**config.mk**
```make
export PLATFORM = asap7
export DESIGN_NAME = iterative_alu
export DESIGN_NICKNAME = d
export VERILOG_FILES = /design/src/rtl/iterative_alu.sv
export SDC_FILE = /design/constraint.sdc
export NUM_CORES = 1
export LEC_CHECK = 0
export BUFFER_PORTS_ARGS = -buffer_cell BUFx2_ASAP7_75t_R
export CELL_PAD_IN_SITES_DETAIL_PLACEMENT = 0
export CELL_PAD_IN_SITES_GLOBAL_PLACEMENT = 1
export CORE_MARGIN = 1
export CORE_UTILIZATION = 43
export CORNER = BC
export DETAILED_ROUTE_END_ITERATION = 10
export GPL_ROUTABILITY_DRIVEN = 0
export GPL_TIMING_DRIVEN = 0
export PLACE_DENSITY = 0.89
export SLEW_MARGIN = 20
export SYNTH_ARGS = -nofsm -noshare
export SYNTH_HDL_FRONTEND = slang
export SYNTH_SLANG_ARGS = --single-unit
```
**constraint.sdc**
```tcl
# times in ps, capacitances in fF
create_clock -name clk -period 430 [get_ports clk]
set_input_delay 21.5 -clock clk [delete_from_list [all_inputs] [get_ports clk]]
set_output_delay 21.5 -clock clk [all_outputs]
set_load 0.5 [all_outputs]
```
**src/rtl/iterative_alu.sv**
```systemverilog
`default_nettype none
// ============================================================================
// Module      : iterative_alu
// Description : 64-bit ALU with single-cycle add/sub/and/or and a bit-serial
//               left shift (one bit per clock). A three-state controller
//               (IDLE / SHIFT / DONE) sequences operations, raises busy while
//               the shift iterates and pulses done for one cycle on completion.
// Revision    : 1.0 - initial release
// ============================================================================
module iterative_alu (
    input  logic        clk,
    input  logic        reset,
    input  logic        start,
    input  logic [3:0]  Operation,
    input  logic [63:0] a,
    input  logic [63:0] b,
    output logic [63:0] Result,
    output logic        Zero,
    output logic        busy,
    output logic        done,
    output logic        illegal
);

    // ------------------------------------------------------------------------
    // Operation encodings
    // ------------------------------------------------------------------------
    localparam logic [3:0] c_OP_AND = 4'b0000;
    localparam logic [3:0] c_OP_OR  = 4'b0001;
    localparam logic [3:0] c_OP_ADD = 4'b0010;
    localparam logic [3:0] c_OP_SUB = 4'b0110;
    localparam logic [3:0] c_OP_SLL = 4'b1000;

    localparam logic [5:0] c_CNT_ZERO = 6'd0;
    localparam logic [5:0] c_CNT_ONE  = 6'd1;

    // ------------------------------------------------------------------------
    // Controller state encoding
    // ------------------------------------------------------------------------
    typedef enum logic [1:0] {
        S_IDLE  = 2'd0,
        S_SHIFT = 2'd1,
        S_DONE  = 2'd2
    } state_t;

    state_t      r_state;
    state_t      w_next_state;

    // Datapath registers: visible result, private shift accumulator and the
    // remaining-shift counter.
    logic [63:0] r_result;
    logic [63:0] r_acc;
    logic [5:0]  r_count;
    logic        r_illegal;

    // Decode helpers
    logic        w_accept;
    logic        w_is_sll;
    logic        w_sll_iter;
    logic        w_op_legal;
    logic [63:0] w_load_result;
    logic        w_shift_last;

    // A new operation may be accepted only from IDLE or DONE.
    assign w_accept     = start && ((r_state == S_IDLE) || (r_state == S_DONE));
    assign w_is_sll     = (Operation == c_OP_SLL);
    // A zero-length shift completes in one cycle like the logic ops, so only
    // a non-zero amount needs the iterative path.
    assign w_sll_iter   = w_is_sll && (b[5:0] != c_CNT_ZERO);
    assign w_shift_last = (r_count == c_CNT_ONE);

    // Single-cycle result selection; unsupported codes produce zero.
    always_comb begin
        w_load_result = 64'd0;
        w_op_legal    = 1'b1;
        case (Operation)
            c_OP_ADD: w_load_result = a + b;
            c_OP_SUB: w_load_result = a - b;
            c_OP_AND: w_load_result = a & b;
            c_OP_OR:  w_load_result = a | b;
            c_OP_SLL: w_load_result = a;
            default: begin
                w_load_result = 64'd0;
                w_op_legal    = 1'b0;
            end
        endcase
    end

    // State register.
    always_ff @(posedge clk) begin
        if (reset) begin
            r_state <= S_IDLE;
        end else begin
            r_state <= w_next_state;
        end
    end

    // Next-state logic: accept from IDLE/DONE, iterate in SHIFT until the
    // final bit, and fall back to IDLE after a DONE with no new request.
    always_comb begin
        w_next_state = r_state;
        case (r_state)
            S_IDLE, S_DONE: begin
                if (start) begin
                    w_next_state = w_sll_iter ? S_SHIFT : S_DONE;
                end else begin
                    w_next_state = S_IDLE;
                end
            end
            S_SHIFT: begin
                if (w_shift_last) begin
                    w_next_state = S_DONE;
                end
            end
            default: w_next_state = S_IDLE;
        endcase
    end

    // Datapath: load on accept, shift one bit per SHIFT cycle, and publish
    // the accumulator to Result only on the last shift so Result keeps the
    // previous operation's value while the shift is in progress.
    always_ff @(posedge clk) begin
        if (reset) begin
            r_result  <= 64'd0;
            r_acc     <= 64'd0;
            r_count   <= c_CNT_ZERO;
            r_illegal <= 1'b0;
        end else if (w_accept) begin
            r_illegal <= ~w_op_legal;
            if (w_sll_iter) begin
                r_acc   <= a;
                r_count <= b[5:0];
            end else begin
                r_result <= w_load_result;
            end
        end else if (r_state == S_SHIFT) begin
            r_acc   <= r_acc << 1;
            r_count <= r_count - c_CNT_ONE;
            if (w_shift_last) begin
                r_result <= r_acc << 1;
            end
        end
    end

    // ------------------------------------------------------------------------
    // Outputs
    // ------------------------------------------------------------------------
    assign Result  = r_result;
    assign Zero    = (r_result == 64'd0);
    assign busy    = (r_state == S_SHIFT);
    assign done    = (r_state == S_DONE);
    assign illegal = r_illegal && (r_state == S_DONE);

endmodule
`default_nettype wire

```
==> reports/qor.yml, run 1 <==
layout:
  multiInputGateArea_sq_um: 197
  final_area_sq_um: 283
  fin_cells: 2592
  nets: 2535
  drive_gt1_share_pct: 47.2
  area_growth_pct: 10.7
  num-fill-cells: 3122
  diodes: 0
  post-route-util_pct: 47.8
  ff_latch_area_sq_um: 39.7
synth:
  synth_most_common_cell: "AO21x1"
  syn_area_sq_um: 256
  synth_fp_nets: 2340
  synth_warnings: 1
  synth.area.top_cells: "DFFHQNx1 (16%), AO21x1 (9.4%), OA211x2 (6.1%), XNOR2x2 (5.6%), AND2x2 (5.4%)"
  async_flop_share_pct: 0
  netlist.top_cell.by_area: "DFFHQNx1"
  synth_cell_types: 47
  synth_top_flop_cell: "DFFHQNx1"
  ys_ff_latch: 136
  syn_inst: 2204
  syn_area_per_cell_sq_um: 0.116
  ys_top_cells_by_count: "AO21x1 (276), BUFx2 (160), AND2x2 (157), DFFHQNx1 (136), INVx1 (136)"
  yosysTopAreaCellShare_pct: 15.5
  yosysSeqAreaShare_pct: 15.5
die:
  die_h_microns: 26.4
  die_area_sq_um: 696
  die-width_microns: 26.4
  core_sq_um: 592
  io_pins: 203
  start_util_pct: 43.2
  row_count: 90
min_path:
  holdPathStages: 3
  hold_path_class: "input pin to flop"
clocking:
  clock-sinks: 136
  clkTransAtPathRegs_ps: 10
  htree_levels: 4
  cts_made_buffers: 17
  clkLatencyLatePin_ps: 60
  cts_buffer_depth: 2
  cts_tree: "built"
  cts-root-buf: "BUFx8"
job:
  cap_violations: 0
route:
  drc: 0
  post_drt_wl_per_cell_microns: 3.38
  num_vias: 24200
  vias_per_cell: 9.32
  drtIter0Drc: 617
  drt_wl_total_mm: 8.76
  first_pass_iters: 6
  antenna_left: 0
worst_setup_path:
  endpoint_kind: "flop"
  critPathMaxStageDelay_ps: 33
  crit_family: "compound AO/OA/AOI/OAI gates"
  critPathLaunchType: "input pin"
  critPathRequiredTime_ps: 482
  path_max_fanout: 10
  crit_arrival_ps: 476
  crit_buf_inv: 2
  critPathKind: "input pin to flop"
  rr_worst_depth: 7
  crit_chain: "BUFx12f > AND2x4 > BUFx6f > AO21x1 > XNOR2x2 > FAx1 > NOR2x1 > OA211x2 > OR4x1 > OA211x2 > OA31x2 > OR4x1 > NAND2x1 > AO221x2 > AO211x2 > AO221x2 > AO21x1 > XOR2x2 > OR3x1 > AO32x1"
  worst-path-stages: 20
  crit_path_top_delay_cell: "FAx1"
timing:
  holdWs_ps: 3.37
  grt_setup_unrepaired: "no"
  finalClockSkew_ps: 5.69
  max_freq_mhz: 2360
  min_period_ps: 424
  finalHoldViolCount: 0
  setup_viol: 0
  relSlewSlack_pct: 78.9
  slew_violations: 0
  worst_slew_pin_slew_ps: 67.5
  fin_crit_sh_pct: 98.6
placed_design:
  dpl.hpwl_mm: 7.47
  place_area_sq_um: 274
  placedCellCount: 2553
  io_buffers: 169
global_route:
  grt_overflow: 0
  grt_first_pass_wirelength_mm: 12.5
  track_usage_pct: 14.5
  grt_max_degree: 17
  grt_pass1_vias: 20900
pwr:
  vdd_drop_max_mv: 3.68
  leakage_nw: 194
  power_density_nw_per_um2: 7700
  fin_total_pwr_mw: 2.18
status:
  status: "completed"
==> state kept, by name, summed over array words and instances (netlist names) <==
name and count:
Result 64, r_acc 63, r_count 6, r_illegal 1
r_state 2
==> cells by family (layout without fill, tap and decap cells) <==
family	after synthesis	in the layout	synth area share, %
buffers and inverters	311	519	7.47
DFF	136	136	15.5
AOI/OAI and AO/OA	813	813	37.5
and+or+nand+nor	734	734	26.8
adders and majority gates	44	44	2.29
xor gates and xnor gates	166	166	10.4
==> worst register-to-register path: stages, from the launching register on <==
cell and delay, ps:
DFFHQNx1 50, NAND2x1 25, OR2x2 23, NAND2x1 22, BUFx2 34, BUFx2 34, NOR2x1 17, OA21x2 19
==> area by class of cell <==
cell class	count	area share (%)
Multi-Input combinational cell	1757	69.7
Clock buffer	24	2.61
Timing Repair Buffer	177	4.58
Inverter	136	2.11
Clock inverter	8	0.350
Buffer	174	4.81
Sequential cell	136	14.0
Tap cell	180	1.86
==> routing by layer <==
metal	track usage (%)	wire length, microns	vias up
M7	0	0	-
M6	0	2	0
M5	4.60	415	6
M4	4.39	1450	299
M3	27.9	3950	2351
M2	33.7	2940	12900
M1	-	-	8565
==> stage by stage <==
step           TNS, ps  worst slack (ps)
2_1_floorplan    -27.3             -13.4
3_3_place_gp     -1395             -77.6
3_5_place_dp     -1490             -80.5
4_1_cts              0              8.19
5_1_grt              0              1.40
6_report             0              5.87
==> path summary, 6_finish.rpt <==
kind	start	to	slack (ps)
hold reg to reg	r_acc[62]	r_acc[62]	42
setup reg to reg	r_state[0]	r_acc[58]	198
setup / recovery	Operation[2]	Result[58]	6
hold / removal	b[62]	Result[62]	3
==> report_power, final <==
part / switching (mW) / internal [mW] / total, mW
Combinational: 0.446 / 0.448 / 0.894
Clock: 0.249 / 0.510 / 0.759
Sequential: 0.0153 / 0.509 / 0.525
==> repair_timing <==
item | in CTS | in global routing
setup buffers | 3 | 1
resized for setup | 2 | 3
hold buffers | 4 | 0
endpoints found under the setup margin | 5 | 2
hold endpoints to repair | 4 | 0
pin swaps | 4 | 1
==> placed cells by master (no fill, tap or decap), drive strengths merged, types with 8 or more instances in the layout <==
cell    instances
DFFHQN        136
OA31           16
OR3            66
AO32           37
AND5           13
AOI22           8
AOI21          36
AND3          105
AND2          158
AO221          51
INV           143
XOR2           75
AO21          278
NAND2         102
AO31           17
OR5            20
OAI21          23
AO22           13
OA21          119
MAJ            43
OR4            68
AOI211         27
AO222          24
NOR3           15
XNOR2          91
BUF           375
NOR2           84
OR2            55
OA211         134
AND4           41
(Power assumes the default switching activity.)
==> inputs of run 2 (changes only) <==
--- a/config.mk
+++ b/config.mk
@@ -6,15 +6,13 @@
 export NUM_CORES = 1
 export LEC_CHECK = 0
 export BUFFER_PORTS_ARGS = -buffer_cell BUFx2_ASAP7_75t_R
-export CELL_PAD_IN_SITES_DETAIL_PLACEMENT = 0
-export CELL_PAD_IN_SITES_GLOBAL_PLACEMENT = 1
 export CORE_MARGIN = 1
-export CORE_UTILIZATION = 43
+export CORE_UTILIZATION = 45
 export CORNER = BC
 export DETAILED_ROUTE_END_ITERATION = 10
 export GPL_ROUTABILITY_DRIVEN = 0
 export GPL_TIMING_DRIVEN = 0
-export PLACE_DENSITY = 0.89
+export PLACE_DENSITY = 0.74
 export SLEW_MARGIN = 20
 export SYNTH_ARGS = -nofsm -noshare
 export SYNTH_HDL_FRONTEND = slang
==> constraint.sdc (replaced) <==
# times in ps, capacitances in fF
create_clock -name clk -period 400 [get_ports clk]
set_input_delay 20 -clock clk [delete_from_list [all_inputs] [get_ports clk]]
set_output_delay 20 -clock clk [all_outputs]
set_load 0.5 [all_outputs]
==> reports/qor.yml, run 2 (synthesis results as in run 1) <==
route:
  antenna_left: 0  # unchanged
  post_drt_wl_per_cell_microns: 3.32  # -1.7%
  vias_per_cell: 9.28  # -0.48%
  drc: 0  # unchanged
  routed-wl-m3_mm: 3.87  # -2.1%
  drtIter0Drc: 546  # -12%
  wl_m2_mm: 2.92  # -0.54%
  first_pass_iters: 7  # +1
  m4_length_mm: 1.44  # -0.96%
  num_vias: 24200  # +0.21%
  drt_wl_total_mm: 8.68  # -0.98%
  top_layer: "M6"
clocking:
  htree_levels: 4  # unchanged
  clock-sinks: 136  # unchanged
  cts_tree: "built"
  clkLatencyLatePin_ps: 61  # about the same
  cts-root-buf: "BUFx8"
  cts_made_buffers: 17  # unchanged
  cts_buffer_depth: 2  # unchanged
  clkTransAtPathRegs_ps: 10  # about the same
worst_setup_path:
  ff2ff_setup_slack_ps: 173  # -24 ps
  critPathLaunchType: "input pin"
  path_max_fanout: 10  # unchanged
  crit_arrival_ps: 451  # -25 ps
  critPathMaxStageDelay_ps: 44  # +12 ps
  r2r_end: "r_acc[0]"
  critPathKind: "input pin to flop"
  crit_path_top_delay_cell: "OR4x2"
  crit_chain: "BUFx2 > OR5x1 > BUFx3 > OR4x2 > BUFx6f > OAI21x1 > AO21x1 > AND4x1 > AND3x1 > AND2x2 > AND2x2 > AO211x2 > AO221x1 > AO21x1 > XOR2x2 > OR3x1 > AO32x1"
  r2r_start: "r_state[0]"
  critPathRequiredTime_ps: 453  # -29 ps
  rr_worst_depth: 7  # unchanged
  endpoint_kind: "flop"
global_route:
  grt_max_degree: 17  # unchanged
  grt_first_pass_wirelength_mm: 12.3  # -1.1%
  grt_pass1_vias: 20700  # -1.2%
  grt_overflow: 0  # unchanged
  track_usage_pct: 14.9  # +0.47 points
timing:
  slew_violations: 0  # unchanged
  finalClockSkew_ps: 6.80  # +1.11 ps
  holdWs_ps: 2.97  # -0.400 ps
  setup_viol: 0  # unchanged
  fin_crit_sh_pct: 99.5
  grt_setup_unrepaired: "yes"
  max_freq_mhz: 2510
  relSlewSlack_pct: 78.5  # -0.41 points
  min_period_ps: 398
  worst_slew_pin_slew_ps: 68.8  # +1.30 ps
  finalHoldViolCount: 0  # unchanged
layout:
  mostFrequentLayoutCell: "BUFx2"
  nets: 2560  # +0.99%
  fin_cells: 2610  # +0.69%
  drive_gt1_share_pct: 47.7  # +0.56 points
  ff_latch_area_sq_um: 39.7  # unchanged
  num-fill-cells: 2972  # -4.8%
  area_growth_pct: 11.6
  largest_register_ffs: 64  # unchanged
  diodes: 0  # unchanged
  final_cell_mix: "BUFx2 (324), AO21x1 (275), AND2x2 (156)"
  multiInputGateArea_sq_um: 197  # about the same
min_path:
  hp-start: "a[11]"
  min_to: "r_acc[11]"
  holdPathStages: 3  # unchanged
  hold_path_class: "input pin to flop"
die:
  die_h_microns: 25.8  # -2.1%
  row_count: 87  # -3.3%
  core_sq_um: 558  # -5.7%
  io_pins: 203  # unchanged
  die-width_microns: 25.8  # -2.1%
  start_util_pct: 45.8  # +2.6 points
  die_area_sq_um: 668  # -4.1%
pwr:
  power_density_nw_per_um2: 8180  # +6.2%
  leakage_nw: 196  # +1.4%
  vdd_drop_max_mv: 3.80  # +3.2%
placed_design:
  io_buffers: 169  # unchanged
  dpl.hpwl_mm: 7.32  # -1.9%
  placedCellCount: 2547  # -0.24%
status:
  status: "completed"
job:
  cap_violations: 0  # unchanged
-- run 2: cell types whose count changed in the layout (fill, tap and decap cells not counted), moves of 2 or more --
cell     delta
BUFx12f     +4
BUFx3      +24
BUFx6f      +2
BUFx2       -4
-- run 2: timing repair --
item,4_1_cts,5_1_grt
gates resized for setup,18,3
pin swaps,17,20
setup endpoints to repair,20,17
hold buffers,6,0
endpoints found under the hold margin,6,0
setup buffers,14,15
-- run 2: report_power, final --
part | total, mW | internal, mW | leakage, nW | switching [mW]
sequential | 0.564 | 0.548 | 22.3 | 0.0162
clock | 0.791 | 0.537 | 7.78 | 0.254
combinational | 0.979 | 0.497 | 166 | 0.482
-- run 2: worst max path at each step --
stage	slack (ps)	to	cells after the start	startpoint
2_1_floorplan	-41	Result[50]	20	Operation[2]
3_3_place_gp	-105	Result[58]	21	Operation[3]
3_5_place_dp	-108	Result[58]	21	Operation[3]
4_1_cts	-2	Result[58]	20	Operation[2]
5_1_grt	-1	Result[58]	17	b[11]
6_report	2	Result[58]	17	b[11]
-- run 2: stage by stage --
step	instance area, sq um	TNS, ps	setup slack, ps	total power, mW	utilization (%)
after floorplan	257	-351	-40.7	1.35	-
after global placement	274	-2418	-105	1.51	49.1
after detailed placement	274	-2549	-108	1.52	49.1
after CTS	284	-1.57	-1.57	2.31	51.0
after global routing	285	-1.13	-1.12	2.38	51.1
final	285	0	2.01	2.33	51.1
-- run 2: per-layer routing --
| metal | vias to the layer above | track usage, % |
|---|---|---|
| M1 | 8615 | - |
| M2 | 12900 | 35.5 |
| M3 | 2413 | 28.2 |
| M4 | 303 | 4.40 |
| M5 | 18 | 4.89 |
| M6 | 0 | 0 |
| M7 | - | 0 |
-- run 2: cell type report --
class | instances | area share (%)
repair buffers | 204 | 5.52
plain buffers | 172 | 4.87
inverters | 136 | 2.11
flip-flops and latches | 136 | 13.9
well taps | 174 | 1.78
multi-input cells | 1757 | 69.1
clock inverters | 6 | 0.189
clock buffers | 25 | 2.57
-- run 2: worst max-delay path, delay by kind of cell --
family                 cells  cell delay [ps]
AND/OR/NAND/NOR            7              200
AO/OA/AOI/OAI              6              141
buffers and inverters      3               59
XOR/XNOR                   1               21
==> inputs of run 3 (changes only) <==
--- a/config.mk
+++ b/config.mk
@@ -11,8 +11,8 @@
 export CORNER = BC
 export DETAILED_ROUTE_END_ITERATION = 10
 export GPL_ROUTABILITY_DRIVEN = 0
-export GPL_TIMING_DRIVEN = 0
-export PLACE_DENSITY = 0.74
+export GPL_TIMING_DRIVEN = 1
+export PLACE_DENSITY = 0.65
 export SLEW_MARGIN = 20
 export SYNTH_ARGS = -nofsm -noshare
 export SYNTH_HDL_FRONTEND = slang
==> reports/qor.yml, run 3 (synthesis results as in run 1) <==
layout:
  nets: 2758  # +7.7%
  drive_gt1_share_pct: 51.7  # +4.0 points
  largest_register_ffs: 64  # unchanged
  num-fill-cells: 3105  # +4.5%
  area_growth_pct: 19.1
  final_area_sq_um: 305  # +6.7%
  final_cell_mix: "BUFx3 (344), AO21x1 (276), BUFx2 (204)"
  diodes: 0  # unchanged
  mostFrequentLayoutCell: "BUFx3"
pwr:
  leakage_nw: 217  # +11%
  clockPowerShare_pct: 32.3  # -1.6 points
  vdd_drop_max_mv: 4.29  # +13%
  seqPwrFrac_pct: 23.1  # -1.1 points
  combPwrFrac_pct: 44.6  # +2.6 points
  netSwitchingFraction_pct: 32.0  # -0.21 points
  power_density_nw_per_um2: 8010  # -2.1%
  switching_power_uw: 782  # +3.9%
  internal-power_mw: 1.66  # +4.8%
min_path:
  hp-start: "a[56]"
  min_to: "r_acc[56]"
  holdPathStages: 3  # unchanged
  hold_path_class: "input pin to flop"
timing:
  fin_crit_sh_pct: 97.8  # -1.7 points
  slew_violations: 0  # unchanged
  relSlewSlack_pct: 38.3  # -40 points
  min_period_ps: 391  # -6.89 ps
  grt_setup_unrepaired: "no"
  setup_viol: 0  # unchanged
  max_freq_mhz: 2560  # +1.8%
  timing.final.ws_setup_ps: 8.90  # +6.89 ps
  worst_slew_pin_slew_ps: 197  # +129 ps
  fin_tns_setup_ps: 0  # unchanged
  finalClockSkew_ps: 5.65  # -1.14 ps
  finalHoldViolCount: 0  # unchanged
  holdWs_ps: 2.77  # -0.202 ps
placed_design:
  dpl.hpwl_mm: 6.93  # -5.4%
  io_buffers: 202  # +20%
  pre_cts_ws_ps: -43.9  # +64.2 ps
  place_area_sq_um: 296  # +7.9%
worst_setup_path:
  critPathKind: "input pin to flop"
  startpoint: "Operation[2]"
  r2r_start: "r_state[0]"
  crit_arrival_ps: 432  # -18 ps
  rr_worst_depth: 6  # -1
  endpoint_kind: "flop"
  critPathLaunchType: "input pin"
  path_max_fanout: 4  # -6
  critPathRequiredTime_ps: 441  # -11 ps
  r2r_end: "Result[56]"
  ff2ff_setup_slack_ps: 83  # -91 ps
route:
  drtIter0Drc: 780  # +43%
  drt_wl_total_mm: 8.36  # -3.7%
  post_drt_wl_per_cell_microns: 2.98  # -11%
  drc: 0  # unchanged
  first_pass_iters: 6  # -1
  vias_per_cell: 8.75  # -5.7%
  antenna_left: 0  # unchanged
  num_vias: 24600  # +1.5%
global_route:
  grt_first_pass_wirelength_mm: 12.1  # -2.0%
  grt_overflow: 0  # unchanged
  grt_pass1_vias: 21000  # +1.5%
  grt_max_degree: 101  # +84
  track_usage_pct: 14.4  # -0.55 points
clocking:
  htree_levels: 4  # unchanged
  cts-root-buf: "BUFx8"
  cts_made_buffers: 17  # unchanged
  clkTransAtPathRegs_ps: 11  # about the same
  cts_tree: "built"
  clkLatencyLatePin_ps: 60  # about the same
  cts_buffer_depth: 2  # unchanged
  clock-sinks: 136  # unchanged
die:
  row_count: 87  # unchanged
  start_util_pct: 45.8  # unchanged
  core_sq_um: 558  # unchanged
  die_h_microns: 25.8  # unchanged
  die_area_sq_um: 668  # unchanged
  io_pins: 203  # unchanged
  die-width_microns: 25.8  # unchanged
job:
  cap_violations: 0  # unchanged
status:
  status: "completed"
==> run 3: repair_timing <==
item                                    in CTS  in global routing
hold buffers                                 2                  0
gates resized for setup                      0                  0
setup buffers                                0                  8
hold endpoints to repair                     1                  0
endpoints found under the setup margin       0                  1
==> run 3: how the worst max path moves through the flow <==
stage,end,cells past startpoint
after floorplan,Result[50],20
after global placement,Result[50],19
after detailed placement,Result[58],19
after CTS,Result[62],21
after global routing,Result[26],20
final,Result[26],20
==> run 3: critical path, stage by stage <==
cell	delay, ps
BUFx2	14
AND2x4	18
AO21x1	15
XNOR2x2	27
FAx1	30
INVx1	19
AND3x1	18
OR4x1	25
OA211x2	30
OA31x2	22
OR4x1	29
NAND2x1	16
AO221x1	26
BUFx3	16
AO21x1	15
XNOR2x2	24
OA211x2	21
OR3x1	21
OA21x2	13
NOR2x1	7
==> run 3: layout make-up <==
class / count / area (sq um) / share of cell area (%)
flip-flops and latches: 136 / 39.7 / 13.0
inverters: 136 / 5.96 / 1.96
repair buffers: 574 / 48.8 / 16.0
well taps: 174 / 5.07 / 1.67
multi-input cells: 1757 / 197 / 64.8
clock buffers: 22 / 6.97 / 2.29
clock inverters: 10 / 0.904 / 0.297
==> run 3: metrics by stage <==
step,util (%),instances,power [mW]
floorplan,-,2204,1.35
global placement,53.0,2768,1.64
detailed placement,53.0,2768,1.65
CTS,54.5,2802,2.43
global route,54.6,2809,2.49
finish,54.6,2809,2.44
==> run 3: power groups by stage <==
stage	clock (mW)	combinational (mW)	sequential [mW]
6_report	0.787	1.09	0.564
5_1_grt	0.806	1.12	0.565
4_1_cts	0.789	1.07	0.565
3_5_place_dp	0	1.07	0.579
3_3_place_gp	0	1.06	0.578
2_1_floorplan	0	0.772	0.575
==> run 3: per-layer routing <==
metal	up-vias	wire (microns)	GRT usage [%]
M7	-	0	0
M6	0	3	0
M5	2	259	3.20
M4	195	1470	5.43
M3	2148	3450	24.5
M2	13200	3180	37.7
M1	9013	-	-
